The PDK used here is ASAP7 with modified .lib files: the timing, capacitance and power values were changed, while the .lef, .gds and wire RC files are unchanged. All results below are for the modified .lib, and differ from what the original PDK gives.

$ cat src/rtl/psg_multi_channel.sv
// -----------------------------------------------------------------------------
// psg_multi_channel
//
// Programmable sound generator. It has NUM_TONE square-wave tone channels and
// one 16-bit Galois LFSR noise channel. Each channel has its own volume and
// enable bit. The gated volumes are summed, the sum saturates to the PWM range,
// and the result drives a PWM audio output. The duty only changes on a PWM
// frame boundary.
//
// Tone periods are double-buffered. A write commits a new period to the pending
// register, and the running channel picks it up only when its counter wraps.
// Retuning therefore never cuts a half-period short.
//
// Register map (write-only):
//   ch*4+0          period low byte (staged)
//   ch*4+1          period high bits; commits {high, staged low} to pending
//   ch*4+2          tone volume
//   NUM_TONE*4+0    noise volume
//   NUM_TONE*4+1    enable mask: bit i = tone i, bit NUM_TONE = noise
//   NUM_TONE*4+2    noise divider
//   ch*4+3, NUM_TONE*4+3 and all higher addresses are ignored.
//
// Ports:
//   clk           system clock
//   rst           synchronous reset, active-high; wins over a same-cycle write
//   write_strobe  register write enable
//   address       register address
//   data          register write data
//   signal_out    registered PWM audio output
//   debug         low 8 bits of the applied PWM duty
// -----------------------------------------------------------------------------
module psg_multi_channel #(
   parameter int NUM_TONE = 4,
   parameter int PERIOD_W = 12,
   parameter int VOL_W    = 4,
   parameter int PWM_W    = 8,
   parameter int ADDR_W   = 5
) (
   input  logic              clk,
   input  logic              rst,
   input  logic              write_strobe,
   input  logic [ADDR_W-1:0] address,
   input  logic [7:0]        data,
   output logic              signal_out,
   output logic [7:0]        debug
);

   localparam int          SUM_W     = VOL_W + $clog2(NUM_TONE + 1) + 1;
   localparam int          EN_W      = NUM_TONE + 1;
   localparam int          NOISE     = NUM_TONE;
   localparam int          DUTY_MAX  = (1 << PWM_W) - 1;
   localparam logic [15:0] LFSR_SEED = 16'hACE1;
   localparam logic [15:0] LFSR_TAPS = 16'hB400;

   // Configuration registers
   logic [7:0]          stage_q [NUM_TONE];
   logic [7:0]          stage_d [NUM_TONE];
   logic [PERIOD_W-1:0] pend_q  [NUM_TONE];
   logic [PERIOD_W-1:0] pend_d  [NUM_TONE];
   logic [VOL_W-1:0]    vol_q   [NUM_TONE];
   logic [VOL_W-1:0]    vol_d   [NUM_TONE];
   logic [VOL_W-1:0]    nvol_q, nvol_d;
   logic [EN_W-1:0]     en_q, en_d;
   logic [7:0]          ndiv_q, ndiv_d;

   // Tone channel state
   logic [PERIOD_W-1:0] act_q [NUM_TONE];
   logic [PERIOD_W-1:0] act_d [NUM_TONE];
   logic [PERIOD_W-1:0] cnt_q [NUM_TONE];
   logic [PERIOD_W-1:0] cnt_d [NUM_TONE];
   logic [NUM_TONE-1:0] wave_q, wave_d;

   // Noise channel state
   logic [7:0]          ndcnt_q, ndcnt_d;
   logic [15:0]         lfsr_q, lfsr_d;

   // Mixer / PWM
   logic [SUM_W-1:0]    sum;
   logic [PWM_W-1:0]    pwm_cnt_q, pwm_cnt_d;
   logic [PWM_W-1:0]    duty_q, duty_d;
   logic                sig_q, sig_d;

   function automatic logic [15:0] lfsr_step(input logic [15:0] s);
      return (s >> 1) ^ (s[0] ? LFSR_TAPS : 16'h0000);
   endfunction

   function automatic logic [PWM_W-1:0] sat_duty(input logic [SUM_W-1:0] s);
      if (32'(s) > DUTY_MAX) return PWM_W'(DUTY_MAX);
      return PWM_W'(s);
   endfunction

   // Mixer: only channels that are enabled and currently high contribute
   always_comb begin
      sum = '0;
      for (int ch = 0; ch < NUM_TONE; ch++) begin
         if (en_q[ch] && wave_q[ch]) sum = sum + SUM_W'(vol_q[ch]);
      end
      if (en_q[NOISE] && lfsr_q[0]) sum = sum + SUM_W'(nvol_q);
   end

   always_comb begin
      stage_d   = stage_q;
      pend_d    = pend_q;
      vol_d     = vol_q;
      nvol_d    = nvol_q;
      en_d      = en_q;
      ndiv_d    = ndiv_q;
      act_d     = act_q;
      cnt_d     = cnt_q;
      wave_d    = wave_q;
      ndcnt_d   = ndcnt_q;
      lfsr_d    = lfsr_q;
      pwm_cnt_d = pwm_cnt_q + PWM_W'(1);
      duty_d    = duty_q;
      sig_d     = (pwm_cnt_q < duty_q);

      // Register bus. The commit uses the staged byte as it was before this
      // edge, so a low-byte write and a commit in consecutive cycles pair up.
      if (write_strobe) begin
         for (int ch = 0; ch < NUM_TONE; ch++) begin
            if (int'(address) == ch*4)     stage_d[ch] = data;
            if (int'(address) == ch*4 + 1) pend_d[ch]  = PERIOD_W'({data, stage_q[ch]});
            if (int'(address) == ch*4 + 2) vol_d[ch]   = VOL_W'(data);
         end
         if (int'(address) == NUM_TONE*4)     nvol_d = VOL_W'(data);
         if (int'(address) == NUM_TONE*4 + 1) en_d   = EN_W'({8'h00, data});
         if (int'(address) == NUM_TONE*4 + 2) ndiv_d = data;
      end

      // Tones. The active period reloads from pending only while idle or on a
      // wrap, and it always reads the pre-edge pending value.
      for (int ch = 0; ch < NUM_TONE; ch++) begin
         if (!en_q[ch] || act_q[ch] == '0) begin
            cnt_d[ch]  = '0;
            wave_d[ch] = 1'b0;
            act_d[ch]  = pend_q[ch];
         end else if (cnt_q[ch] == act_q[ch] - PERIOD_W'(1)) begin
            cnt_d[ch]  = '0;
            wave_d[ch] = ~wave_q[ch];
            act_d[ch]  = pend_q[ch];
         end else begin
            cnt_d[ch]  = cnt_q[ch] + PERIOD_W'(1);
         end
      end

      // Noise: the divider and LFSR freeze while the channel is disabled
      if (en_q[NOISE]) begin
         if (ndcnt_q == ndiv_q) begin
            ndcnt_d = '0;
            lfsr_d  = lfsr_step(lfsr_q);
         end else begin
            ndcnt_d = ndcnt_q + 8'd1;
         end
      end

      // The duty only changes on the last count of a frame, so a frame is never split
      if (pwm_cnt_q == PWM_W'(DUTY_MAX)) duty_d = sat_duty(sum);
   end

   always_ff @(posedge clk) begin
      if (rst) begin
         stage_q   <= '{default: '0};
         pend_q    <= '{default: '0};
         vol_q     <= '{default: '0};
         nvol_q    <= '0;
         en_q      <= '0;
         ndiv_q    <= '0;
         act_q     <= '{default: '0};
         cnt_q     <= '{default: '0};
         wave_q    <= '0;
         ndcnt_q   <= '0;
         lfsr_q    <= LFSR_SEED;
         pwm_cnt_q <= '0;
         duty_q    <= '0;
         sig_q     <= 1'b0;
      end else begin
         stage_q   <= stage_d;
         pend_q    <= pend_d;
         vol_q     <= vol_d;
         nvol_q    <= nvol_d;
         en_q      <= en_d;
         ndiv_q    <= ndiv_d;
         act_q     <= act_d;
         cnt_q     <= cnt_d;
         wave_q    <= wave_d;
         ndcnt_q   <= ndcnt_d;
         lfsr_q    <= lfsr_d;
         pwm_cnt_q <= pwm_cnt_d;
         duty_q    <= duty_d;
         sig_q     <= sig_d;
      end
   end

   assign signal_out = sig_q;
   assign debug      = 8'(duty_q);

endmodule

$ cat config.mk
export PLATFORM = asap7
export DESIGN_NAME = psg_multi_channel
export DESIGN_NICKNAME = d
export VERILOG_FILES = /design/src/rtl/psg_multi_channel.sv
export SDC_FILE = /design/constraint.sdc
export NUM_CORES = 1
export LEC_CHECK = 0
export ABC_AREA = 1
export BC_NLDM_LIB_FILES = /design/modified/asap7sc7p5t_AO_RVT_FF_nldm_211120.lib /design/modified/asap7sc7p5t_INVBUF_RVT_FF_nldm_220122.lib /design/modified/asap7sc7p5t_OA_RVT_FF_nldm_211120.lib /design/modified/asap7sc7p5t_SIMPLE_RVT_FF_nldm_211120.lib /design/modified/asap7sc7p5t_SEQ_RVT_FF_nldm_220123.lib
export BUFFER_PORTS_ARGS = -buffer_cell BUFx2_ASAP7_75t_R
export CORE_MARGIN = 2
export CORE_UTILIZATION = 35
export CORNER = BC
export CTS_CLUSTER_SIZE = 30
export DETAILED_ROUTE_END_ITERATION = 16
export PLACE_DENSITY = 0.61
export SLEW_MARGIN = 10
export SYNTH_ARGS = -nofsm -noshare
export SYNTH_HDL_FRONTEND = slang
export SYNTH_SLANG_ARGS = --single-unit
$ cat constraint.sdc
# times in ps, capacitances in fF
create_clock -name clk -period 1925 [get_ports clk]
set_clock_uncertainty 15 [all_clocks]
set_input_delay 96.25 -clock clk [delete_from_list [all_inputs] [get_ports clk]]
set_output_delay 96.25 -clock clk [all_outputs]
set_load 0.5 [all_outputs]
$ cat asap7_excerpts/config.mk
# From asap7/config.mk (excerpt)
# A value set with ?= is a default, which the design's own settings replace.
export DONT_USE_CELLS          = *x1p*_ASAP7* *xp*_ASAP7*
export DONT_USE_CELLS          += SDF* ICG*
export PLACE_DENSITY ?= 0.60
export MIN_ROUTING_LAYER       ?= M2
export MIN_CLK_ROUTING_LAYER   ?= M4
export MAX_ROUTING_LAYER       ?= M7
$ cat asap7_excerpts/tech.lef
# From asap7/lef/asap7_tech_1x_201209.lef (excerpt)
LAYER M1
  TYPE ROUTING ;
  DIRECTION VERTICAL ;
  PITCH 0.036 ;
  WIDTH 0.018 ;
END M1
LAYER M2
  TYPE ROUTING ;
  DIRECTION HORIZONTAL ;
  WIDTH 0.018 ;
  PITCH 0.045 0.036 ;
END M2
LAYER M3
  TYPE ROUTING ;
  DIRECTION VERTICAL ;
  PITCH 0.036 ;
  WIDTH 0.018 ;
END M3
LAYER M4
  TYPE ROUTING ;
  DIRECTION HORIZONTAL ;
  PITCH 0.048 ;
  WIDTH 0.024 ;
END M4
LAYER M5
  TYPE ROUTING ;
  DIRECTION VERTICAL ;
  PITCH 0.048 ;
  WIDTH 0.024 ;
END M5
LAYER M6
  TYPE ROUTING ;
  DIRECTION HORIZONTAL ;
  PITCH 0.064 ;
  WIDTH 0.032 ;
END M6
LAYER M7
  TYPE ROUTING ;
  DIRECTION VERTICAL ;
  PITCH 0.064 ;
  WIDTH 0.032 ;
  TYPE ROUTING ;
  DIRECTION VERTICAL ;
END M7
# From asap7/lef/asap7sc7p5t_28_R_1x_220121a.lef (excerpt)
SITE asap7sc7p5t
  CLASS CORE ;
  SIZE 0.054 BY 0.270 ;
END asap7sc7p5t
$ cat asap7_excerpts/setRC.tcl
# From asap7/setRC.tcl (excerpt)
# kohm/um and fF/um, for estimates until the routed wires are extracted.
set_layer_rc -layer M2 -resistance 4.62311E-02 -capacitance 1.84542E-01
set_layer_rc -layer M3 -resistance 3.63251E-02 -capacitance 1.53955E-01
set_layer_rc -layer M4 -resistance 2.03083E-02 -capacitance 1.89434E-01
set_layer_rc -layer M5 -resistance 1.93005E-02 -capacitance 1.71593E-01
set_layer_rc -layer M6 -resistance 1.18619E-02 -capacitance 1.76146E-01
set_layer_rc -layer M7 -resistance 1.25311E-02 -capacitance 1.47030E-01
set_wire_rc -signal -resistance 3.23151E-02 -capacitance 1.73323E-01
set_wire_rc -clock -resistance 5.13971E-02 -capacitance 1.44549E-01
$ cat asap7_excerpts/modified/cells.lib
/* modified .lib (not the original values) */
/* An excerpt, not the whole library; the values are the modified ones that the flow read. Cells:
   for some kinds of gate, the type with the most instances after synthesis of run 1. It also covers
   part of the worst setup path after synthesis of run 1. Delay tables are given for some arcs of
   that path, cut to the rows and columns near its slews and loads. Where several tables fit an
   arc's edges, the slowest sets its delay; tables that set no delay on this path are left out. The
   other tables are samples, cut to their first index points. Units and nominal conditions, the same
   in each file, are given once. Everything else is left out. */
/* /design/modified/asap7sc7p5t_AO_RVT_FF_nldm_211120.lib (modified) */
library (asap7sc7p5t_AO_RVT_FF_nldm_211120) {
  delay_model : table_lookup;
  capacitive_load_unit (1,ff);
  leakage_power_unit : "1pW";
  time_unit : "1ps";
  voltage_unit : "1V";
  nom_voltage : 0.77;
  lu_table_template (delay_template_7x7_x1) {
    variable_1 : input_net_transition;
    variable_2 : total_output_net_capacitance;
  }
  cell (AO21x1_ASAP7_75t_R) {
    area : 0.08748;
    pin (Y) {
      direction : output;
      function : "(A1 * A2) + (B)";
      timing () {
        related_pin : "B";
        timing_sense : positive_unate;
        timing_type : combinational;
        when : "(!A1 * A2)";
        cell_fall (delay_template_7x7_x1) {
          index_1 ("20, 40");
          index_2 ("1.44, 2.88, 5.76");
          values ( \
            "34.6727, 41.1395, 52.9239", \
            "40.2988, 46.8986, 58.7748" \
          );
        }
      }
    }
    pin (A1) {
      direction : input;
      capacitance : 0.620008;
      rise_capacitance : 0.620008;
      fall_capacitance : 0.611597;
    }
    pin (A2) {
      direction : input;
      capacitance : 0.634173;
      rise_capacitance : 0.634173;
      fall_capacitance : 0.634001;
    }
    pin (B) {
      direction : input;
      capacitance : 0.634463;
      rise_capacitance : 0.626818;
      fall_capacitance : 0.634463;
    }
  }
  cell (AOI21x1_ASAP7_75t_R) {
    area : 0.11664;
    leakage_power () {
      value : 95.3353;
    }
    pin (Y) {
      direction : output;
      function : "(!A1 * !B) + (!A2 * !B)";
    }
    pin (A1) {
      direction : input;
      capacitance : 1.23979;
      rise_capacitance : 1.22328;
      fall_capacitance : 1.23979;
    }
    pin (A2) {
      direction : input;
      capacitance : 1.08977;
      rise_capacitance : 1.08884;
      fall_capacitance : 1.08977;
    }
    pin (B) {
      direction : input;
      capacitance : 1.24162;
      rise_capacitance : 1.24162;
      fall_capacitance : 1.23913;
    }
  }
}
/* /design/modified/asap7sc7p5t_INVBUF_RVT_FF_nldm_220122.lib (modified) */
library (asap7sc7p5t_INVBUF_RVT_FF_nldm_211120) {
  lu_table_template (delay_template_7x7_x1) {
    variable_1 : input_net_transition;
    variable_2 : total_output_net_capacitance;
  }
  cell (BUFx2_ASAP7_75t_R) {
    area : 0.0729;
    leakage_power () {
      value : 65.2339;
    }
    pin (Y) {
      direction : output;
      function : "A";
      timing () {
        related_pin : "A";
        timing_sense : positive_unate;
        timing_type : combinational;
        cell_rise (delay_template_7x7_x1) {
          index_1 ("5, 10");
          index_2 ("1.44, 2.88, 5.76");
          values ( \
            "17.0679, 20.1439, 25.5984", \
            "19.1188, 22.1869, 27.6447" \
          );
        }
      }
    }
    pin (A) {
      direction : input;
      capacitance : 0.530879;
      rise_capacitance : 0.530879;
      fall_capacitance : 0.53057;
    }
  }
  cell (INVx1_ASAP7_75t_R) {
    area : 0.04374;
    leakage_power () {
      value : 35.2255;
    }
    pin (Y) {
      direction : output;
      function : "!A";
      timing () {
        related_pin : "A";
        timing_sense : negative_unate;
        timing_type : combinational;
        cell_fall (delay_template_7x7_x1) {
          index_1 ("20, 40, 80");
          index_2 ("1.44, 2.88, 5.76");
          values ( \
            "19.8124, 27.9999, 41.4359", \
            "25.3826, 36.4539, 53.1373", \
            "32.2237, 46.8409, 69.4725" \
          );
        }
      }
    }
    pin (A) {
      direction : input;
      capacitance : 0.74525;
      rise_capacitance : 0.745209;
      fall_capacitance : 0.74525;
    }
  }
}
/* /design/modified/asap7sc7p5t_OA_RVT_FF_nldm_211120.lib (modified) */
library (asap7sc7p5t_OA_RVT_FF_nldm_211120) {
  lu_table_template (delay_template_7x7_x1) {
    variable_1 : input_net_transition;
    variable_2 : total_output_net_capacitance;
  }
  cell (OA211x2_ASAP7_75t_R) {
    area : 0.11664;
    leakage_power () {
      value : 119.758;
    }
    pin (Y) {
      direction : output;
      function : "(A1 * B * C) + (A2 * B * C)";
    }
    pin (A1) {
      direction : input;
      capacitance : 0.665634;
      rise_capacitance : 0.660066;
      fall_capacitance : 0.665634;
    }
    pin (A2) {
      direction : input;
      capacitance : 0.701615;
      rise_capacitance : 0.701182;
      fall_capacitance : 0.701615;
    }
    pin (B) {
      direction : input;
      capacitance : 0.537531;
      rise_capacitance : 0.537531;
      fall_capacitance : 0.529258;
    }
    pin (C) {
      direction : input;
      capacitance : 0.550131;
      rise_capacitance : 0.550131;
      fall_capacitance : 0.540145;
    }
  }
  cell (OA21x2_ASAP7_75t_R) {
    area : 0.10206;
    pin (Y) {
      direction : output;
      function : "(A1 * B) + (A2 * B)";
      timing () {
        related_pin : "B";
        timing_sense : positive_unate;
        timing_type : combinational;
        when : "(A1 * !A2)";
        cell_rise (delay_template_7x7_x1) {
          index_1 ("20, 40");
          index_2 ("1.44, 2.88, 5.76, 11.52");
          values ( \
            "30.2906, 34.3637, 41.3757, 54.1157", \
            "34.7408, 38.9202, 46.0366, 58.9112" \
          );
        }
      }
    }
    pin (A1) {
      direction : input;
      capacitance : 0.760579;
      rise_capacitance : 0.750448;
      fall_capacitance : 0.760579;
    }
    pin (A2) {
      direction : input;
      capacitance : 0.797643;
      rise_capacitance : 0.797643;
      fall_capacitance : 0.797558;
    }
    pin (B) {
      direction : input;
      capacitance : 0.782675;
      rise_capacitance : 0.782675;
      fall_capacitance : 0.77398;
    }
  }
}
/* /design/modified/asap7sc7p5t_SIMPLE_RVT_FF_nldm_211120.lib (modified) */
library (asap7sc7p5t_SIMPLE_RVT_FF_nldm_250407) {
  lu_table_template (delay_template_7x7) {
    variable_1 : input_net_transition;
    variable_2 : total_output_net_capacitance;
  }
  power_lut_template (power_template_7x7) {
    variable_1 : input_transition_time;
    variable_2 : total_output_net_capacitance;
  }
  cell (AND3x1_ASAP7_75t_R) {
    area : 0.08748;
    cell_leakage_power : 83.1822;
    leakage_power () {
      value : 83.1822;
    }
    pin (Y) {
      direction : output;
      function : "(A * B * C)";
      timing () {
        related_pin : "B";
        timing_sense : positive_unate;
        timing_type : combinational;
        cell_fall (delay_template_7x7) {
          index_1 ("20, 40, 80, 160");
          index_2 ("1.44, 2.88");
          values ( \
            "25.5385, 30.8348", \
            "31.1021, 36.4746", \
            "38.7142, 44.2523", \
            "49.0968, 54.9609" \
          );
        }
      }
    }
    pin (A) {
      direction : input;
      capacitance : 0.640256;
      rise_capacitance : 0.639374;
      fall_capacitance : 0.640256;
    }
    pin (B) {
      direction : input;
      capacitance : 0.600198;
      rise_capacitance : 0.600198;
      fall_capacitance : 0.58925;
    }
    pin (C) {
      direction : input;
      capacitance : 0.632509;
      rise_capacitance : 0.632509;
      fall_capacitance : 0.620808;
    }
  }
  cell (FAx1_ASAP7_75t_R) {
    area : 0.20412;
    cell_leakage_power : 126.524;
    leakage_power () {
      value : 126.524;
    }
    pin (CON) {
      direction : output;
      function : "(!A * !B) + (!A * !CI) + (!B * !CI)";
    }
    pin (SN) {
      direction : output;
      function : "(A * B * !CI) + (A * !B * CI) + (!A * B * CI) + (!A * !B * !CI)";
      timing () {
        related_pin : "CON";
        timing_sense : negative_unate;
        timing_type : combinational_fall;
        when : "(A * B * !CI)";
        cell_fall (delay_template_7x7) {
          index_1 ("80, 160");
          index_2 ("0.72, 1.44, 2.88");
          values ( \
            "32.198, 42.1376, 58.2004", \
            "39.3586, 52.5113, 73.9684" \
          );
        }
      }
    }
    pin (A) {
      direction : input;
      capacitance : 2.39064;
      rise_capacitance : 2.39064;
      fall_capacitance : 2.38844;
    }
    pin (B) {
      direction : input;
      capacitance : 2.62312;
      rise_capacitance : 2.61929;
      fall_capacitance : 2.62312;
    }
    pin (CI) {
      direction : input;
      capacitance : 1.93201;
      rise_capacitance : 1.92938;
      fall_capacitance : 1.93201;
    }
  }
  cell (NAND2x1_ASAP7_75t_R) {
    area : 0.08748;
    cell_leakage_power : 59.8787;
    leakage_power () {
      value : 59.8787;
    }
    pin (Y) {
      direction : output;
      function : "(!A) + (!B)";
      timing () {
        related_pin : "A";
        timing_sense : negative_unate;
        timing_type : combinational;
        cell_rise (delay_template_7x7) {
          index_1 ("20, 40, 80");
          index_2 ("0.72, 1.44, 2.88");
          values ( \
            "16.9661, 20.2734, 25.8943", \
            "22.7596, 27.0102, 34.334", \
            "31.2254, 36.8007, 46.4468" \
          );
        }
      }
      internal_power () {
        related_pin : "B";
        rise_power (power_template_7x7) {
          index_1 ("5, 10");
          index_2 ("0.72, 1.44, 2.88");
          values ( \
            "0.341869, 0.373774, 0.402966", \
            "0.311805, 0.339486, 0.371682" \
          );
        }
      }
    }
    pin (A) {
      direction : input;
      capacitance : 1.46741;
      rise_capacitance : 1.46741;
      fall_capacitance : 1.42162;
    }
    pin (B) {
      direction : input;
      capacitance : 1.46955;
      rise_capacitance : 1.46736;
      fall_capacitance : 1.46955;
    }
  }
  cell (NOR2x1_ASAP7_75t_R) {
    area : 0.08748;
    cell_leakage_power : 48.1665;
    leakage_power () {
      value : 48.1665;
    }
    pin (Y) {
      direction : output;
      function : "(!A * !B)";
      timing () {
        related_pin : "B";
        timing_sense : negative_unate;
        timing_type : combinational;
        cell_fall (delay_template_7x7) {
          index_1 ("20, 40, 80");
          index_2 ("0.72, 1.44, 2.88");
          values ( \
            "14.8894, 19.3108, 26.3814", \
            "18.7864, 24.5336, 33.8125", \
            "23.9417, 31.5031, 43.701" \
          );
        }
      }
    }
    pin (A) {
      direction : input;
      capacitance : 1.03497;
      rise_capacitance : 1.00011;
      fall_capacitance : 1.03497;
    }
    pin (B) {
      direction : input;
      capacitance : 1.04898;
      rise_capacitance : 1.04898;
      fall_capacitance : 1.04712;
    }
  }
  cell (OR4x1_ASAP7_75t_R) {
    area : 0.10206;
    cell_leakage_power : 62.144;
    leakage_power () {
      value : 62.144;
    }
    pin (Y) {
      direction : output;
      function : "(A) + (B) + (C) + (D)";
      timing () {
        related_pin : "A";
        timing_sense : positive_unate;
        timing_type : combinational;
        cell_rise (delay_template_7x7) {
          index_1 ("5, 10");
          index_2 ("0.72, 1.44, 2.88");
          values ( \
            "12.0829, 14.5777, 19.2565", \
            "13.8094, 16.3072, 20.9996" \
          );
        }
      }
    }
    pin (A) {
      direction : input;
      capacitance : 0.781747;
      rise_capacitance : 0.781747;
      fall_capacitance : 0.779902;
    }
    pin (B) {
      direction : input;
      capacitance : 0.730238;
      rise_capacitance : 0.716551;
      fall_capacitance : 0.730238;
    }
    pin (C) {
      direction : input;
      capacitance : 0.728677;
      rise_capacitance : 0.713603;
      fall_capacitance : 0.728677;
    }
    pin (D) {
      direction : input;
      capacitance : 0.750227;
      rise_capacitance : 0.733837;
      fall_capacitance : 0.750227;
    }
  }
  cell (TIELOx1_ASAP7_75t_R) {
    area : 0.04374;
    cell_leakage_power : 1.06099;
    leakage_power () {
      value : 1.06099;
    }
    pin (L) {
      direction : output;
      function : "0";
    }
  }
  cell (XOR2x2_ASAP7_75t_R) {
    area : 0.16038;
    cell_leakage_power : 162.452;
    leakage_power () {
      value : 162.452;
    }
    pin (Y) {
      direction : output;
      function : "(A * !B) + (!A * B)";
      timing () {
        related_pin : "A";
        timing_sense : non_unate;
        timing_type : combinational;
        cell_rise (delay_template_7x7) {
          index_1 ("20, 40");
          index_2 ("1.44, 2.88");
          values ( \
            "35.27, 38.6405", \
            "40.1774, 43.5213" \
          );
        }
      }
      internal_power () {
        related_pin : "B";
        rise_power (power_template_7x7) {
          index_1 ("5, 10, 20");
          index_2 ("1.44, 2.88, 5.76");
          values ( \
            "1.654, 1.67128, 1.69978", \
            "1.63834, 1.65911, 1.68166", \
            "1.62947, 1.64895, 1.67421" \
          );
        }
      }
    }
    pin (A) {
      direction : input;
      capacitance : 1.11533;
      rise_capacitance : 1.02897;
      fall_capacitance : 1.11533;
    }
    pin (B) {
      direction : input;
      capacitance : 1.21155;
      rise_capacitance : 1.21155;
      fall_capacitance : 1.20422;
    }
  }
}
/* /design/modified/asap7sc7p5t_SEQ_RVT_FF_nldm_220123.lib (modified) */
library (asap7sc7p5t_SEQ_RVT_FF_nldm_220123) {
  lu_table_template (delay_template_7x7) {
    variable_1 : input_net_transition;
    variable_2 : total_output_net_capacitance;
  }
  power_lut_template (passive_power_template_7x1) {
    variable_1 : input_transition_time;
  }
  cell (DFFHQNx1_ASAP7_75t_R) {
    area : 0.2916;
    leakage_power () {
      value : 132.614;
    }
    pin (QN) {
      direction : output;
      function : "IQN";
      timing () {
        related_pin : "CLK";
        timing_sense : non_unate;
        timing_type : rising_edge;
        cell_rise (delay_template_7x7) {
          index_1 ("5, 10");
          index_2 ("1.44, 2.88");
          values ( \
            "42.2783, 48.4875", \
            "44.026, 50.2423" \
          );
        }
      }
    }
    pin (CLK) {
      direction : input;
      capacitance : 0.51157;
      rise_capacitance : 0.5071;
      fall_capacitance : 0.51157;
      internal_power () {
        when : "(!D * !QN)";
        fall_power (passive_power_template_7x1) {
          index_1 ("5, 10");
          values ( \
            "1.10221, 1.09331" \
          );
        }
      }
    }
    pin (D) {
      direction : input;
      capacitance : 0.608923;
      rise_capacitance : 0.608923;
      fall_capacitance : 0.606871;
    }
    ff (IQN,IQNN) {
      clocked_on : "CLK";
      next_state : "!D";
    }
  }
}
# results with the modified .lib
# [Cells and area after synthesis of run 1, for the excerpt's cell types]
[synth_cell_usage] cell_type="NAND2x1" n=274 area_um2=23.970
[synth_cell_usage] cell_type="INVx1" n=258 area_um2=11.285
[synth_cell_usage] cell_type="DFFHQNx1" n=253 area_um2=73.775
[synth_cell_usage] cell_type="XOR2x2" n=118 area_um2=18.925
[synth_cell_usage] cell_type="OA211x2" n=117 area_um2=13.647
[synth_cell_usage] cell_type="NOR2x1" n=90 area_um2=7.873
[synth_cell_usage] cell_type="AOI21x1" n=63 area_um2=7.348
[synth_cell_usage] cell_type="BUFx2" n=48 area_um2=3.499
[synth_cell_usage] cell_type="AO21x1" n=38 area_um2=3.324
[synth_cell_usage] cell_type="AND3x1" n=33 area_um2=2.887
[synth_cell_usage] cell_type="OA21x2" n=21 area_um2=2.143
[synth_cell_usage] cell_type="OR4x1" n=15 area_um2=1.531
[synth_cell_usage] cell_type="FAx1" n=13 area_um2=2.654
[synth_cell_usage] cell_type="TIELOx1" n=1 area_um2=0.044
[synth_cell_usage] cell_type="types not in the excerpt (24)" n=163 area_um2=21.141
[synth_cell_usage] cell_type="all cells" n=1505 area_um2=194.045

# [Worst setup path after synthesis of run 1, arc by arc]
# No wires, ideal clock.
[synth_launch] path_type="flip-flop to flip-flop" launch_clock_arrival_ps=0.0
[synth_arcs] cell_type="DFFHQNx1" pins="CLK to QN" edge_in_out="rise to rise" in_slew_ps=0.0 fanout=2 load_fF=1.50 arc_delay_ps=40.8 out_arrival_ps=40.8
[synth_arcs] cell_type="INVx1" pins="A to Y" edge_in_out="rise to fall" in_slew_ps=20.2 fanout=5 load_fF=4.13 arc_delay_ps=33.9 out_arrival_ps=74.7
[synth_arcs] cell_type="AND3x1" pins="B to Y" edge_in_out="fall to fall" in_slew_ps=46.4 fanout=2 load_fF=1.66 arc_delay_ps=33.1 out_arrival_ps=107.9
[synth_arcs] cell_type="AND2x2" pins="A to Y" edge_in_out="fall to fall" in_slew_ps=16.9 fanout=1 load_fF=1.93 arc_delay_ps=29.1 out_arrival_ps=137.0
[synth_arcs] cell_type="FAx1" pins="CI to CON" edge_in_out="fall to rise" in_slew_ps=13.0 fanout=1 load_fF=0.75 arc_delay_ps=29.9 out_arrival_ps=166.9
[synth_arcs] cell_type="INVx1" pins="A to Y" edge_in_out="rise to fall" in_slew_ps=53.8 fanout=1 load_fF=1.93 arc_delay_ps=31.9 out_arrival_ps=198.8
[synth_arcs] cell_type="FAx1" pins="CI to CON" edge_in_out="fall to rise" in_slew_ps=40.5 fanout=1 load_fF=1.93 arc_delay_ps=57.3 out_arrival_ps=256.1
[synth_arcs] cell_type="FAx1" pins="CON to SN" edge_in_out="rise to fall" in_slew_ps=80.9 fanout=1 load_fF=1.42 arc_delay_ps=42.0 out_arrival_ps=298.1
[synth_arcs] cell_type="NAND2x1" pins="A to Y" edge_in_out="fall to rise" in_slew_ps=63.2 fanout=1 load_fF=0.78 arc_delay_ps=28.1 out_arrival_ps=326.2
[synth_arcs] cell_type="OA21x2" pins="B to Y" edge_in_out="rise to rise" in_slew_ps=29.3 fanout=2 load_fF=3.24 arc_delay_ps=37.4 out_arrival_ps=363.5
[synth_arcs] cell_type="FAx1" pins="B to CON" edge_in_out="rise to fall" in_slew_ps=25.2 fanout=1 load_fF=1.93 arc_delay_ps=42.9 out_arrival_ps=406.5
[synth_arcs] cell_type="FAx1" pins="CON to SN" edge_in_out="fall to rise" in_slew_ps=64.9 fanout=1 load_fF=1.00 arc_delay_ps=41.0 out_arrival_ps=447.5
[synth_arcs] cell_type="NOR2x1" pins="A to Y" edge_in_out="rise to fall" in_slew_ps=65.5 fanout=1 load_fF=0.63 arc_delay_ps=27.2 out_arrival_ps=474.7
[synth_arcs] cell_type="AO21x1" pins="B to Y" edge_in_out="fall to fall" in_slew_ps=30.3 fanout=2 load_fF=2.69 arc_delay_ps=43.3 out_arrival_ps=518.0
[synth_arcs] cell_type="FAx1" pins="CI to CON" edge_in_out="fall to rise" in_slew_ps=29.7 fanout=1 load_fF=2.62 arc_delay_ps=58.3 out_arrival_ps=576.3
[synth_arcs] cell_type="FAx1" pins="B to SN" edge_in_out="rise to fall" in_slew_ps=95.3 fanout=1 load_fF=1.42 arc_delay_ps=107.4 out_arrival_ps=683.6
[synth_arcs] cell_type="NAND2x1" pins="A to Y" edge_in_out="fall to rise" in_slew_ps=68.3 fanout=1 load_fF=0.78 arc_delay_ps=29.2 out_arrival_ps=712.8
[synth_arcs] cell_type="OA21x2" pins="B to Y" edge_in_out="rise to rise" in_slew_ps=30.4 fanout=2 load_fF=4.31 arc_delay_ps=40.2 out_arrival_ps=753.1
[synth_arcs] cell_type="FAx1" pins="B to CON" edge_in_out="rise to fall" in_slew_ps=30.1 fanout=1 load_fF=1.42 arc_delay_ps=41.2 out_arrival_ps=794.2
[synth_arcs] cell_type="NAND2x1" pins="A to Y" edge_in_out="fall to rise" in_slew_ps=72.7 fanout=2 load_fF=2.08 arc_delay_ps=39.1 out_arrival_ps=833.3
[synth_arcs] cell_type="NOR2x1" pins="B to Y" edge_in_out="rise to fall" in_slew_ps=43.6 fanout=2 load_fF=1.67 arc_delay_ps=26.7 out_arrival_ps=860.0
[synth_arcs] cell_type="XOR2x2" pins="A to Y" edge_in_out="fall to rise" in_slew_ps=36.0 fanout=1 load_fF=0.47 arc_delay_ps=36.9 out_arrival_ps=897.0
[synth_arcs] cell_type="AO22x1" pins="B2 to Y" edge_in_out="rise to rise" in_slew_ps=9.3 fanout=1 load_fF=0.61 arc_delay_ps=27.2 out_arrival_ps=924.2
[synth_capture] arrival_ps=924.2 required_time_ps=1894.4 path_slack_ps=970.2

# results with the modified .lib
==> results of run 1 <==
[metrics by stage]
stage	hold slack, ps	instance area [sq um]	power (W)	util (%)
global placement	29.7	196	0.000342	36.0
global route	31.0	203	0.000544	37.2
CTS	30.0	203	0.000538	37.2
finish	29.8	203	0.000535	37.2
detailed placement	30.0	197	0.000342	36.1
floorplan	28.8	194	0.000339	-
[power groups by stage]
| stage | clock (W) | sequential (W) | combinational (W) |
|---|---|---|---|
| final | 0.000205 | 0.000303 | 0.0000271 |
| after global routing | 0.000213 | 0.000303 | 0.0000283 |
| after CTS | 0.000208 | 0.000303 | 0.0000274 |
| after detailed placement | 0 | 0.000315 | 0.0000273 |
| after global placement | 0 | 0.000315 | 0.0000272 |
| after floorplan | 0 | 0.000314 | 0.0000247 |
[critical path, stage by stage, from the launching register on]
cell	delay [ps]
DFFHQNx1	47
INVx1	36
AND3x1	36
AND2x2	31
FAx1	33
INVx1	34
FAx1	103
NAND2x1	29
OA21x2	38
FAx1	87
NOR2x1	28
AO21x1	44
FAx1	60
FAx1	113
NAND2x1	31
OA21x2	41
FAx1	42
NAND2x1	40
NOR2x1	29
XOR2x2	38
AO22x1	28
[per-layer routing]
layer / up-vias / wire length, microns / GRT usage, %
M6: 0 / 0 / 0
M2: 5908 / 1280 / 10.9
M4: 38 / 162 / 1.31
M7: - / 0 / 0
M1: 4634 / - / -
M5: 0 / 46 / 0.587
M3: 271 / 1360 / 9.22
[cell usage in the layout (no fill, tap or decap), types with 10 or more instances in the layout]
| cell type | count |
|---|---|
| XNOR2x2 | 10 |
| BUFx2 | 25 |
| BUFx3 | 15 |
| OA211x2 | 117 |
| AOI21x1 | 63 |
| OR4x1 | 15 |
| NOR2x1 | 90 |
| AO21x1 | 38 |
| FAx1 | 13 |
| AND3x1 | 33 |
| NAND2x1 | 274 |
| AND2x2 | 15 |
| OAI21x1 | 16 |
| DFFHQNx1 | 253 |
| OA21x2 | 21 |
| BUFx16f | 14 |
| XOR2x2 | 118 |
| INVx1 | 257 |
| NOR2x2 | 45 |
[sequential cells by signal, indices dropped and copies added, names as in the netlist]
name / flops
ndcnt_q: 8
nvol_q: 4
en_q: 5
wave_q: 4
stage_q: 32
lfsr_q: 16
act_q: 48
vol_q: 16
signal_out: 1
debug: 7
pend_q: 48
pwm_cnt_q: 8
cnt_q: 48
ndiv_q: 8
[path summary, 6_finish.rpt]
kind	slack, ps	cells after the start	to	from
max	924	20	debug[5]	en_q[0]
min	30	1	lfsr_q[6]	lfsr_q[7]
max reg2reg	924	20	debug[5]	en_q[0]
min reg2reg	30	1	lfsr_q[6]	lfsr_q[7]
[final cells by class]
cell class	instances	area share, %
clock buffer	23	2.91
clock inverter	5	0.237
inverter	268	5.89
multi-input combinational	919	50.6
sequential	253	36.3
tap	172	2.47
tie	1	0.0215
timing repair buffer	39	1.58
[logic make-up after synthesis]
family / count (synthesis)
compound gates: 263
other cells: 1
flops: 253
simple gates: 511
buf+inv: 332
xor+xnor: 130
fa+ha+maj: 15
==> results.ini, run 1 <==
[power_and_ir_drop]
ir_drop_mv = 1.07
comb_power_share_pct = 5.1
power.share.switching_pct = 16.5
p_leak_nw = 131
p_seq_share_pct = 56.7
p_switching_w = 0.0000884
clockPowerShare_pct = 38.2
power_density_nw_per_um2 = 2630
internal-power_w = 0.000446

[logic_synthesis]
synthArstFlopShare_pct = 0
synth_comb_area_leader = simple AND/OR/NAND/NOR gates
synth_nets = 1534
synth.cells.most_frequent = NAND2x1 (274), INVx1 (258), DFFHQNx1 (253), XOR2x2 (118), OA211x2 (117)
yosys.area_share.simple_pct = 25.6
synth-seq-cells = 253
synth_cell_types = 38
seq_area_frac_synth_pct = 38.0
ys.flop_type = DFFHQNx1
syn_inst = 1505
synth_xor_xnor_area_share_pct = 10.8
post-synth-top-count-cell = NAND2x1
synth_adder_area_share_pct = 1.50
yosys_warnings = 1
yosys.area.top_type_share_pct = 38.0
syn_area_sq_um = 194
syn_area_per_cell_sq_um = 0.129
yosys.area.top_type = DFFHQNx1
synth-compound-area-share_pct = 15.1
synthTopCellsByArea = DFFHQNx1 (38%), NAND2x1 (12%), XOR2x2 (9.8%), OA211x2 (7.0%), INVx1 (5.8%)

[placed_design]
dp.cells = 1652
numPortBuffers = 23
pre_cts_ws_ps = 932
dp_hpwl_microns = 2020
gp_congestion = 0.529

[cts]
tritoncts = built
clock-sinks = 253
ctsResizeCount = 0
hold_buffers = 0
cts_setup_buffers = 0
cts_buffer_depth = 3
clk_pin_slew_ps = 19
h-tree-depth = 1
clk_latency_ps = 90
numCtsBuffers = 16
cts_root_buf = BUFx8

[timing]
finalCritPeriodShare_pct = 52.0
slew_headroom_pct = 22.1
post-route-min-period_ps = 1001
setup_ws_ps = 924
rsz0062_at_grt = false
hold_violations = 0
max_freq_mhz = 999
tightest_slew_ps = 249
setup_violations = 0
fin_setup_tns_ps = 0
maxSlewViolCount = 0

[detailed_routing]
viasPerCell = 6.46
wl_microns = 2860
first_iter_violations = 197
dr.pass1.iters = 4
ant_nets = 0
wl_per_cell_microns = 1.70
drc = 0
via_count = 10851

[die]
io_pins = 25
start_util_pct = 35.6
dieArea_sq_um = 759
num_rows = 86
die_x_microns = 27.5
fp.coreArea_sq_um = 545
die_h_microns = 27.5

[global_routing]
globalRouteOverflowTotal = 0
grt_pass1_vias = 10327
track_usage_pct = 4.56
grt_pass1_wl_microns = 4770
grt_max_degree = 56

[critical_path]
worstPathMaxFanout = 5
end_kind = flop
crit_required_ps = 1982
crit_type = flop to flop
start_kind = flop
arrival_ps = 1057

[final_layout]
stdcell_count = 1680
syn_to_final_growth_pct = 4.68
nNetsFinal = 1527
seq_area_sq_um = 73.8
antennaDiodeCount = 0
multi_input_area_sq_um = 103
drive_above_1_share_pct = 28.1
nFillCells = 2546

[job]
max_cap_violations = 0

[min_path]
min_path_type = flop to flop

[outcome]
outcome = finished, final reports clean

No activity file was read; power rests on OpenSTA's default activity.
==> inputs of run 2 (changes only) <==
--- a/config.mk
+++ b/config.mk
@@ -13,7 +13,7 @@
 export CORNER = BC
 export CTS_CLUSTER_SIZE = 30
 export DETAILED_ROUTE_END_ITERATION = 16
-export PLACE_DENSITY = 0.61
+export PLACE_DENSITY = 0.63
 export SLEW_MARGIN = 10
 export SYNTH_ARGS = -nofsm -noshare
 export SYNTH_HDL_FRONTEND = slang
==> constraint.sdc (replaced) <==
# times in ps, capacitances in fF
create_clock -name clk -period 910 [get_ports clk]
set_clock_uncertainty 15 [all_clocks]
set_input_delay 45.5 -clock clk [delete_from_list [all_inputs] [get_ports clk]]
set_output_delay 45.5 -clock clk [all_outputs]
set_load 0.5 [all_outputs]
# results with the modified .lib
==> results.ini, run 2 (same netlist as run 1, synthesis figures left out) <==
[final_layout]
stdcell_area_sq_um = 205
syn_to_final_growth_pct = 5.67
antennaDiodeCount = 0
reg_top3 = act_q: 48 flops, cnt_q: 48 flops, pend_q: 48 flops
mostFrequentLayoutCells = NAND2x1 (274), INVx1 (255), DFFHQNx1 (253)
drive_above_1_share_pct = 29.5
final_common_cell = NAND2x1
nNetsFinal = 1551
stdcell_count = 1704

[detailed_routing]
viasPerCell = 6.35
ant_nets = 0
wl_per_cell_microns = 1.66
drc = 0
dr.pass1.iters = 5
wl_microns = 2830
via_count = 10827
first_iter_violations = 301

[timing]
tightest_slew_ps = 251
hold_violations = 0
setup_violations = 4
rsz0062_at_grt = true
whs_ps = 5.03
finalCritPeriodShare_pct = 103
setup_ws_ps = -25.6
max_freq_mhz = 1070
slew_headroom_pct = 21.5
maxSlewViolCount = 0
post-route-min-period_ps = 936

[outcome]
failed_checks = setup timing
outcome = finished, violations left

[critical_path]
rr_endpoint = debug[5]
cp_slowest_cell = FAx1
start_kind = flop
end_kind = flop
reg2reg_depth = 20
crit_path_start = wave_q[0]
crit_type = flop to flop
r2r_slack_ps = -26
crit_cells = 20
endpoint = debug[5]
slowest_delay_ps = 109
rr_startpoint = wave_q[0]
worstPathMaxFanout = 4
path_cells = INVx2 -> AND3x1 -> AND2x2 -> FAx1 -> INVx1 -> FAx1 -> NAND2x1 -> OA21x2 -> FAx1 -> NOR2x1 -> AO21x2 -> FAx1 -> FAx1 -> NAND2x1 -> OA21x2 -> FAx1 -> NAND2x1 -> NOR2x1 -> XOR2x2 -> AO22x1
critPathTopFamily = adder cells
crit_buf_inv = 2
arrival_ps = 990
crit_top_cell = FAx1
crit_required_ps = 964

[placed_design]
pre_cts_ws_ps = -27.2
placed_cell_area_sq_um = 198
gp_congestion = 0.548
dp_hpwl_microns = 1980
numPortBuffers = 23
dp.cells = 1663

[job]
max_cap_violations = 0

[cts]
cts_root_buf = BUFx8
h-tree-depth = 1
tritoncts = built
cts_buffer_depth = 3
clock-sinks = 253
numCtsBuffers = 16
clk_latency_ps = 86
clk_pin_slew_ps = 17

[die]
dieArea_sq_um = 759
io_pins = 25
start_util_pct = 35.6
fp.coreArea_sq_um = 545
die_h_microns = 27.5
num_rows = 86
die_x_microns = 27.5

[power_and_ir_drop]
power_w = 0.00111
ir_drop_mv = 2.93
power_density_nw_per_um2 = 5390
p_leak_nw = 133

[min_path]
whs_path_depth = 4
min_path_type = primary input to flop

[global_routing]
grt_pass1_vias = 10319
grt_max_degree = 84
globalRouteOverflowTotal = 0
track_usage_pct = 4.48
grt_pass1_wl_microns = 4700

-- run 2: changes by cell type in the layout (fill, tap and decap cells not counted) --
cell    previous run  this run
AO21x2             0         3
BUFx3             15        33
INVx4              2         1
BUFx6f             2         6
AO21x1            38        35
INVx5              1         0
BUFx2             25        24
INVx2              7        13
BUFx24             1         0
INVx3              5         6
BUFx4f             2         4
INVx8              1         0
INVx1            257       255
-- run 2: layout make-up --
type / count / area, sq um
clock inverters: 7 / 0.452
clock buffers: 21 / 5.48
repair buffers: 63 / 5.51
fillers: 2559 / 340
inverters: 268 / 12.0
multi-input cells: 919 / 103
tie cells: 1 / 0.0437
flip-flops and latches: 253 / 73.8
well taps: 172 / 5.02
-- run 2: what timing repair did --
item / 4_1_cts / 5_1_grt
pin swaps: 2 / 2
endpoints found under the hold margin: 2 / 0
setup buffers: 4 / 3
hold buffers: 2 / 0
setup endpoints to repair: 4 / 4
gates resized for setup: 0 / 1
-- run 2: worst min-delay path by stage --
| stage | slack [ps] | start | to |
|---|---|---|---|
| global route | 4 | rst | act_q[47] |
| detailed placement | 30 | lfsr_q[6] | lfsr_q[5] |
| CTS | 2 | rst | act_q[47] |
| global placement | 30 | lfsr_q[6] | lfsr_q[5] |
| floorplan | 29 | lfsr_q[6] | lfsr_q[5] |
| finish | 5 | rst | act_q[47] |
-- run 2: power breakdown --
part	total [W]	switching [W]	internal, W	leakage, nW
Combinational	0.0000579	0.0000306	0.0000272	92.7
Clock	0.000406	0.000149	0.000257	4.33
Sequential	0.000642	0.00000287	0.000639	36.4
Total	0.00111	0.000182	0.000923	133
-- run 2: worst reg2reg max path: stages (launching register included) --
cell and delay [ps]:
DFFHQNx1 49, INVx2 21, AND3x1 25, AND2x2 29
FAx1 34, INVx1 38, FAx1 109, NAND2x1 26
OA21x2 37, FAx1 83, NOR2x1 23, AO21x2 47
FAx1 53, FAx1 101, NAND2x1 26, OA21x2 38
FAx1 38, NAND2x1 32, NOR2x1 29, XOR2x2 38
AO22x1 28
-- run 2: routing by layer --
metal  global-route usage (%)  vias up  wire [microns]
M6                          0        0               0
M2                       10.3     5849            1200
M7                          0        -               0
M1                          -     4680               -
M3                       9.54      265            1420
M4                       1.00       33             174
M5                      0.712        0              38
-- run 2: metrics by stage --
| stage | setup TNS [ps] | util, % |
|---|---|---|
| floorplan | -4.11 | - |
| global placement | -14.1 | 36.3 |
| detailed placement | -58.6 | 36.3 |
| CTS | -77.3 | 37.4 |
| global route | -212 | 37.6 |
| finish | -65.5 | 37.6 |
==> inputs of run 3 (changes only) <==
--- a/config.mk
+++ b/config.mk
@@ -9,11 +9,11 @@
 export BC_NLDM_LIB_FILES = /design/modified/asap7sc7p5t_AO_RVT_FF_nldm_211120.lib /design/modified/asap7sc7p5t_INVBUF_RVT_FF_nldm_220122.lib /design/modified/asap7sc7p5t_OA_RVT_FF_nldm_211120.lib /design/modified/asap7sc7p5t_SIMPLE_RVT_FF_nldm_211120.lib /design/modified/asap7sc7p5t_SEQ_RVT_FF_nldm_220123.lib
 export BUFFER_PORTS_ARGS = -buffer_cell BUFx2_ASAP7_75t_R
 export CORE_MARGIN = 2
-export CORE_UTILIZATION = 35
+export CORE_UTILIZATION = 47
 export CORNER = BC
 export CTS_CLUSTER_SIZE = 30
 export DETAILED_ROUTE_END_ITERATION = 16
-export PLACE_DENSITY = 0.63
+export PLACE_DENSITY = 0.76
 export SLEW_MARGIN = 10
 export SYNTH_ARGS = -nofsm -noshare
 export SYNTH_HDL_FRONTEND = slang
# results with the modified .lib
==> results.ini, run 3 (same netlist as run 1, synthesis figures left out) <==
[critical_path]
path_cells = INVx2 -> AND3x1 -> AND2x2 -> FAx1 -> INVx1 -> FAx1 -> NAND2x1 -> OA21x2 -> FAx1 -> NOR2x1 -> AO21x2 -> FAx1 -> FAx1 -> NAND2x1 -> OA21x2 -> FAx1 -> INVx1 -> NAND2x1 -> AO32x1
crit_top_cell = FAx1
rr_startpoint = en_q[0]
slowest_delay_ps = 111
start_kind = flop
crit_required_ps = 984
cp_slowest_cell = FAx1
rr_endpoint = debug[3]
crit_type = flop to flop
reg2reg_depth = 19
r2r_slack_ps = -22
crit_path_start = en_q[0]
worstPathMaxFanout = 3
arrival_ps = 1006
end_kind = flop

[detailed_routing]
wl_microns = 2800
via_count = 11215
drc = 0
dr.pass1.iters = 4
viasPerCell = 6.58
ant_nets = 0
first_iter_violations = 313
wl_per_cell_microns = 1.64

[timing]
setup_violations = 4
tightest_slew_ps = 244
whs_ps = 11.8
slew_headroom_pct = 23.9
hold_violations = 0
rsz0062_at_grt = true
max_freq_mhz = 1070
maxSlewViolCount = 0
setup_ws_ps = -22.1
post-route-min-period_ps = 932
finalCritPeriodShare_pct = 102

[placed_design]
dp_hpwl_microns = 1970
dp.cells = 1639
pre_cts_ws_ps = -27.1
gp_congestion = 0.540
numPortBuffers = 23

[cts]
clk_pin_slew_ps = 16
h-tree-depth = 1
clk_latency_ps = 105
tritoncts = built
numCtsBuffers = 31
cts_buffer_depth = 3
clock-sinks = 253
cts_root_buf = BUFx4

[final_layout]
reg_top3 = act_q: 48 flops, cnt_q: 48 flops, pend_q: 48 flops
mostFrequentLayoutCells = NAND2x1 (274), INVx1 (255), DFFHQNx1 (253)
final_common_cell = NAND2x1
nNetsFinal = 1561
antennaDiodeCount = 0
stdcell_count = 1704
drive_above_1_share_pct = 30.6
syn_to_final_growth_pct = 5.64

[global_routing]
grt_pass1_wl_microns = 4790
grt_max_degree = 65
globalRouteOverflowTotal = 0
grt_pass1_vias = 10700
track_usage_pct = 5.85

[min_path]
min_path_type = primary input to flop
whs_path_depth = 5
hold_start = rst
worstHoldEndpoint = act_q[33]

[die]
dieArea_sq_um = 591
fp.coreArea_sq_um = 405
start_util_pct = 48.0
io_pins = 25
die_h_microns = 24.3
num_rows = 74
die_x_microns = 24.3

[power_and_ir_drop]
p_leak_nw = 133
ir_drop_mv = 1.83
power_density_nw_per_um2 = 5540

[job]
max_cap_violations = 0

[outcome]
outcome = finished, violations left
failed_checks = setup timing

## run 3: cell count changes in the layout (fill, tap and decap cells not counted)
cell	change
BUFx3	-1
BUFx16f	-14
INVx3	-2
BUFx8	+25
BUFx2	+15
BUFx4	+3
BUFx6f	-6
BUFx4f	+4
## run 3: power breakdown
group          total [W]  switching (W)  leakage (nW)  internal (W)
combinational  0.0000578      0.0000304          91.8     0.0000273
clock           0.000436       0.000148          4.51      0.000288
sequential      0.000642     0.00000287          36.4      0.000639
## run 3: worst max-delay path by stage
| stage | slack, ps | depth (start not counted) | to |
|---|---|---|---|
| after global placement | -6 | 19 | debug[3] |
| after CTS | -23 | 20 | debug[5] |
| final | -22 | 19 | debug[3] |
| after detailed placement | -27 | 19 | debug[3] |
| after global routing | -66 | 19 | debug[3] |
| after floorplan | -4 | 20 | debug[5] |
## run 3: worst max-delay path, delay by kind of cell, from the launching register on
kind / cells / cell delay (ps)
flops: 1 / 49
buf+inv: 3 / 82
simple gates: 6 / 150
fa+ha+maj: 6 / 459
compound gates: 4 / 160
## run 3: layout make-up
| cell class | count | area (sq um) |
|---|---|---|
| Inverter | 268 | 12.0 |
| Tie cell | 1 | 0.0437 |
| Clock inverter | 5 | 0.306 |
| Fill cell | 1903 | 200 |
| Timing Repair Buffer | 58 | 4.69 |
| Tap cell | 148 | 4.32 |
| Clock buffer | 52 | 7.09 |
| Sequential cell | 253 | 73.8 |
| Multi-Input combinational cell | 919 | 103 |
## run 3: metal layers
layer	global-route usage, %	wire [microns]	vias up
M2	13.6	1140	6106
M1	-	-	4715
M7	0	0	-
M6	0	0	0
M4	1.53	199	59
M5	1.32	91	0
M3	11.9	1370	335
## run 3: metrics by stage
stage / area, sq um / total power, W / setup TNS [ps] / util (%)
after floorplan: 194 / 0.000717 / -4.11 / -
after global placement: 197 / 0.000722 / -6.08 / 48.7
after detailed placement: 197 / 0.000723 / -54.2 / 48.7
after CTS: 205 / 0.00114 / -63.6 / 50.6
after global routing: 205 / 0.00116 / -237 / 50.7
final: 205 / 0.00114 / -59.2 / 50.7
## run 3: repair_timing
item,CTS,global route
setup buffers,2,2
hold endpoints to repair,27,0
gates resized for setup,1,0
pin swaps,3,3
hold buffers,4,0
setup endpoints to repair,3,4
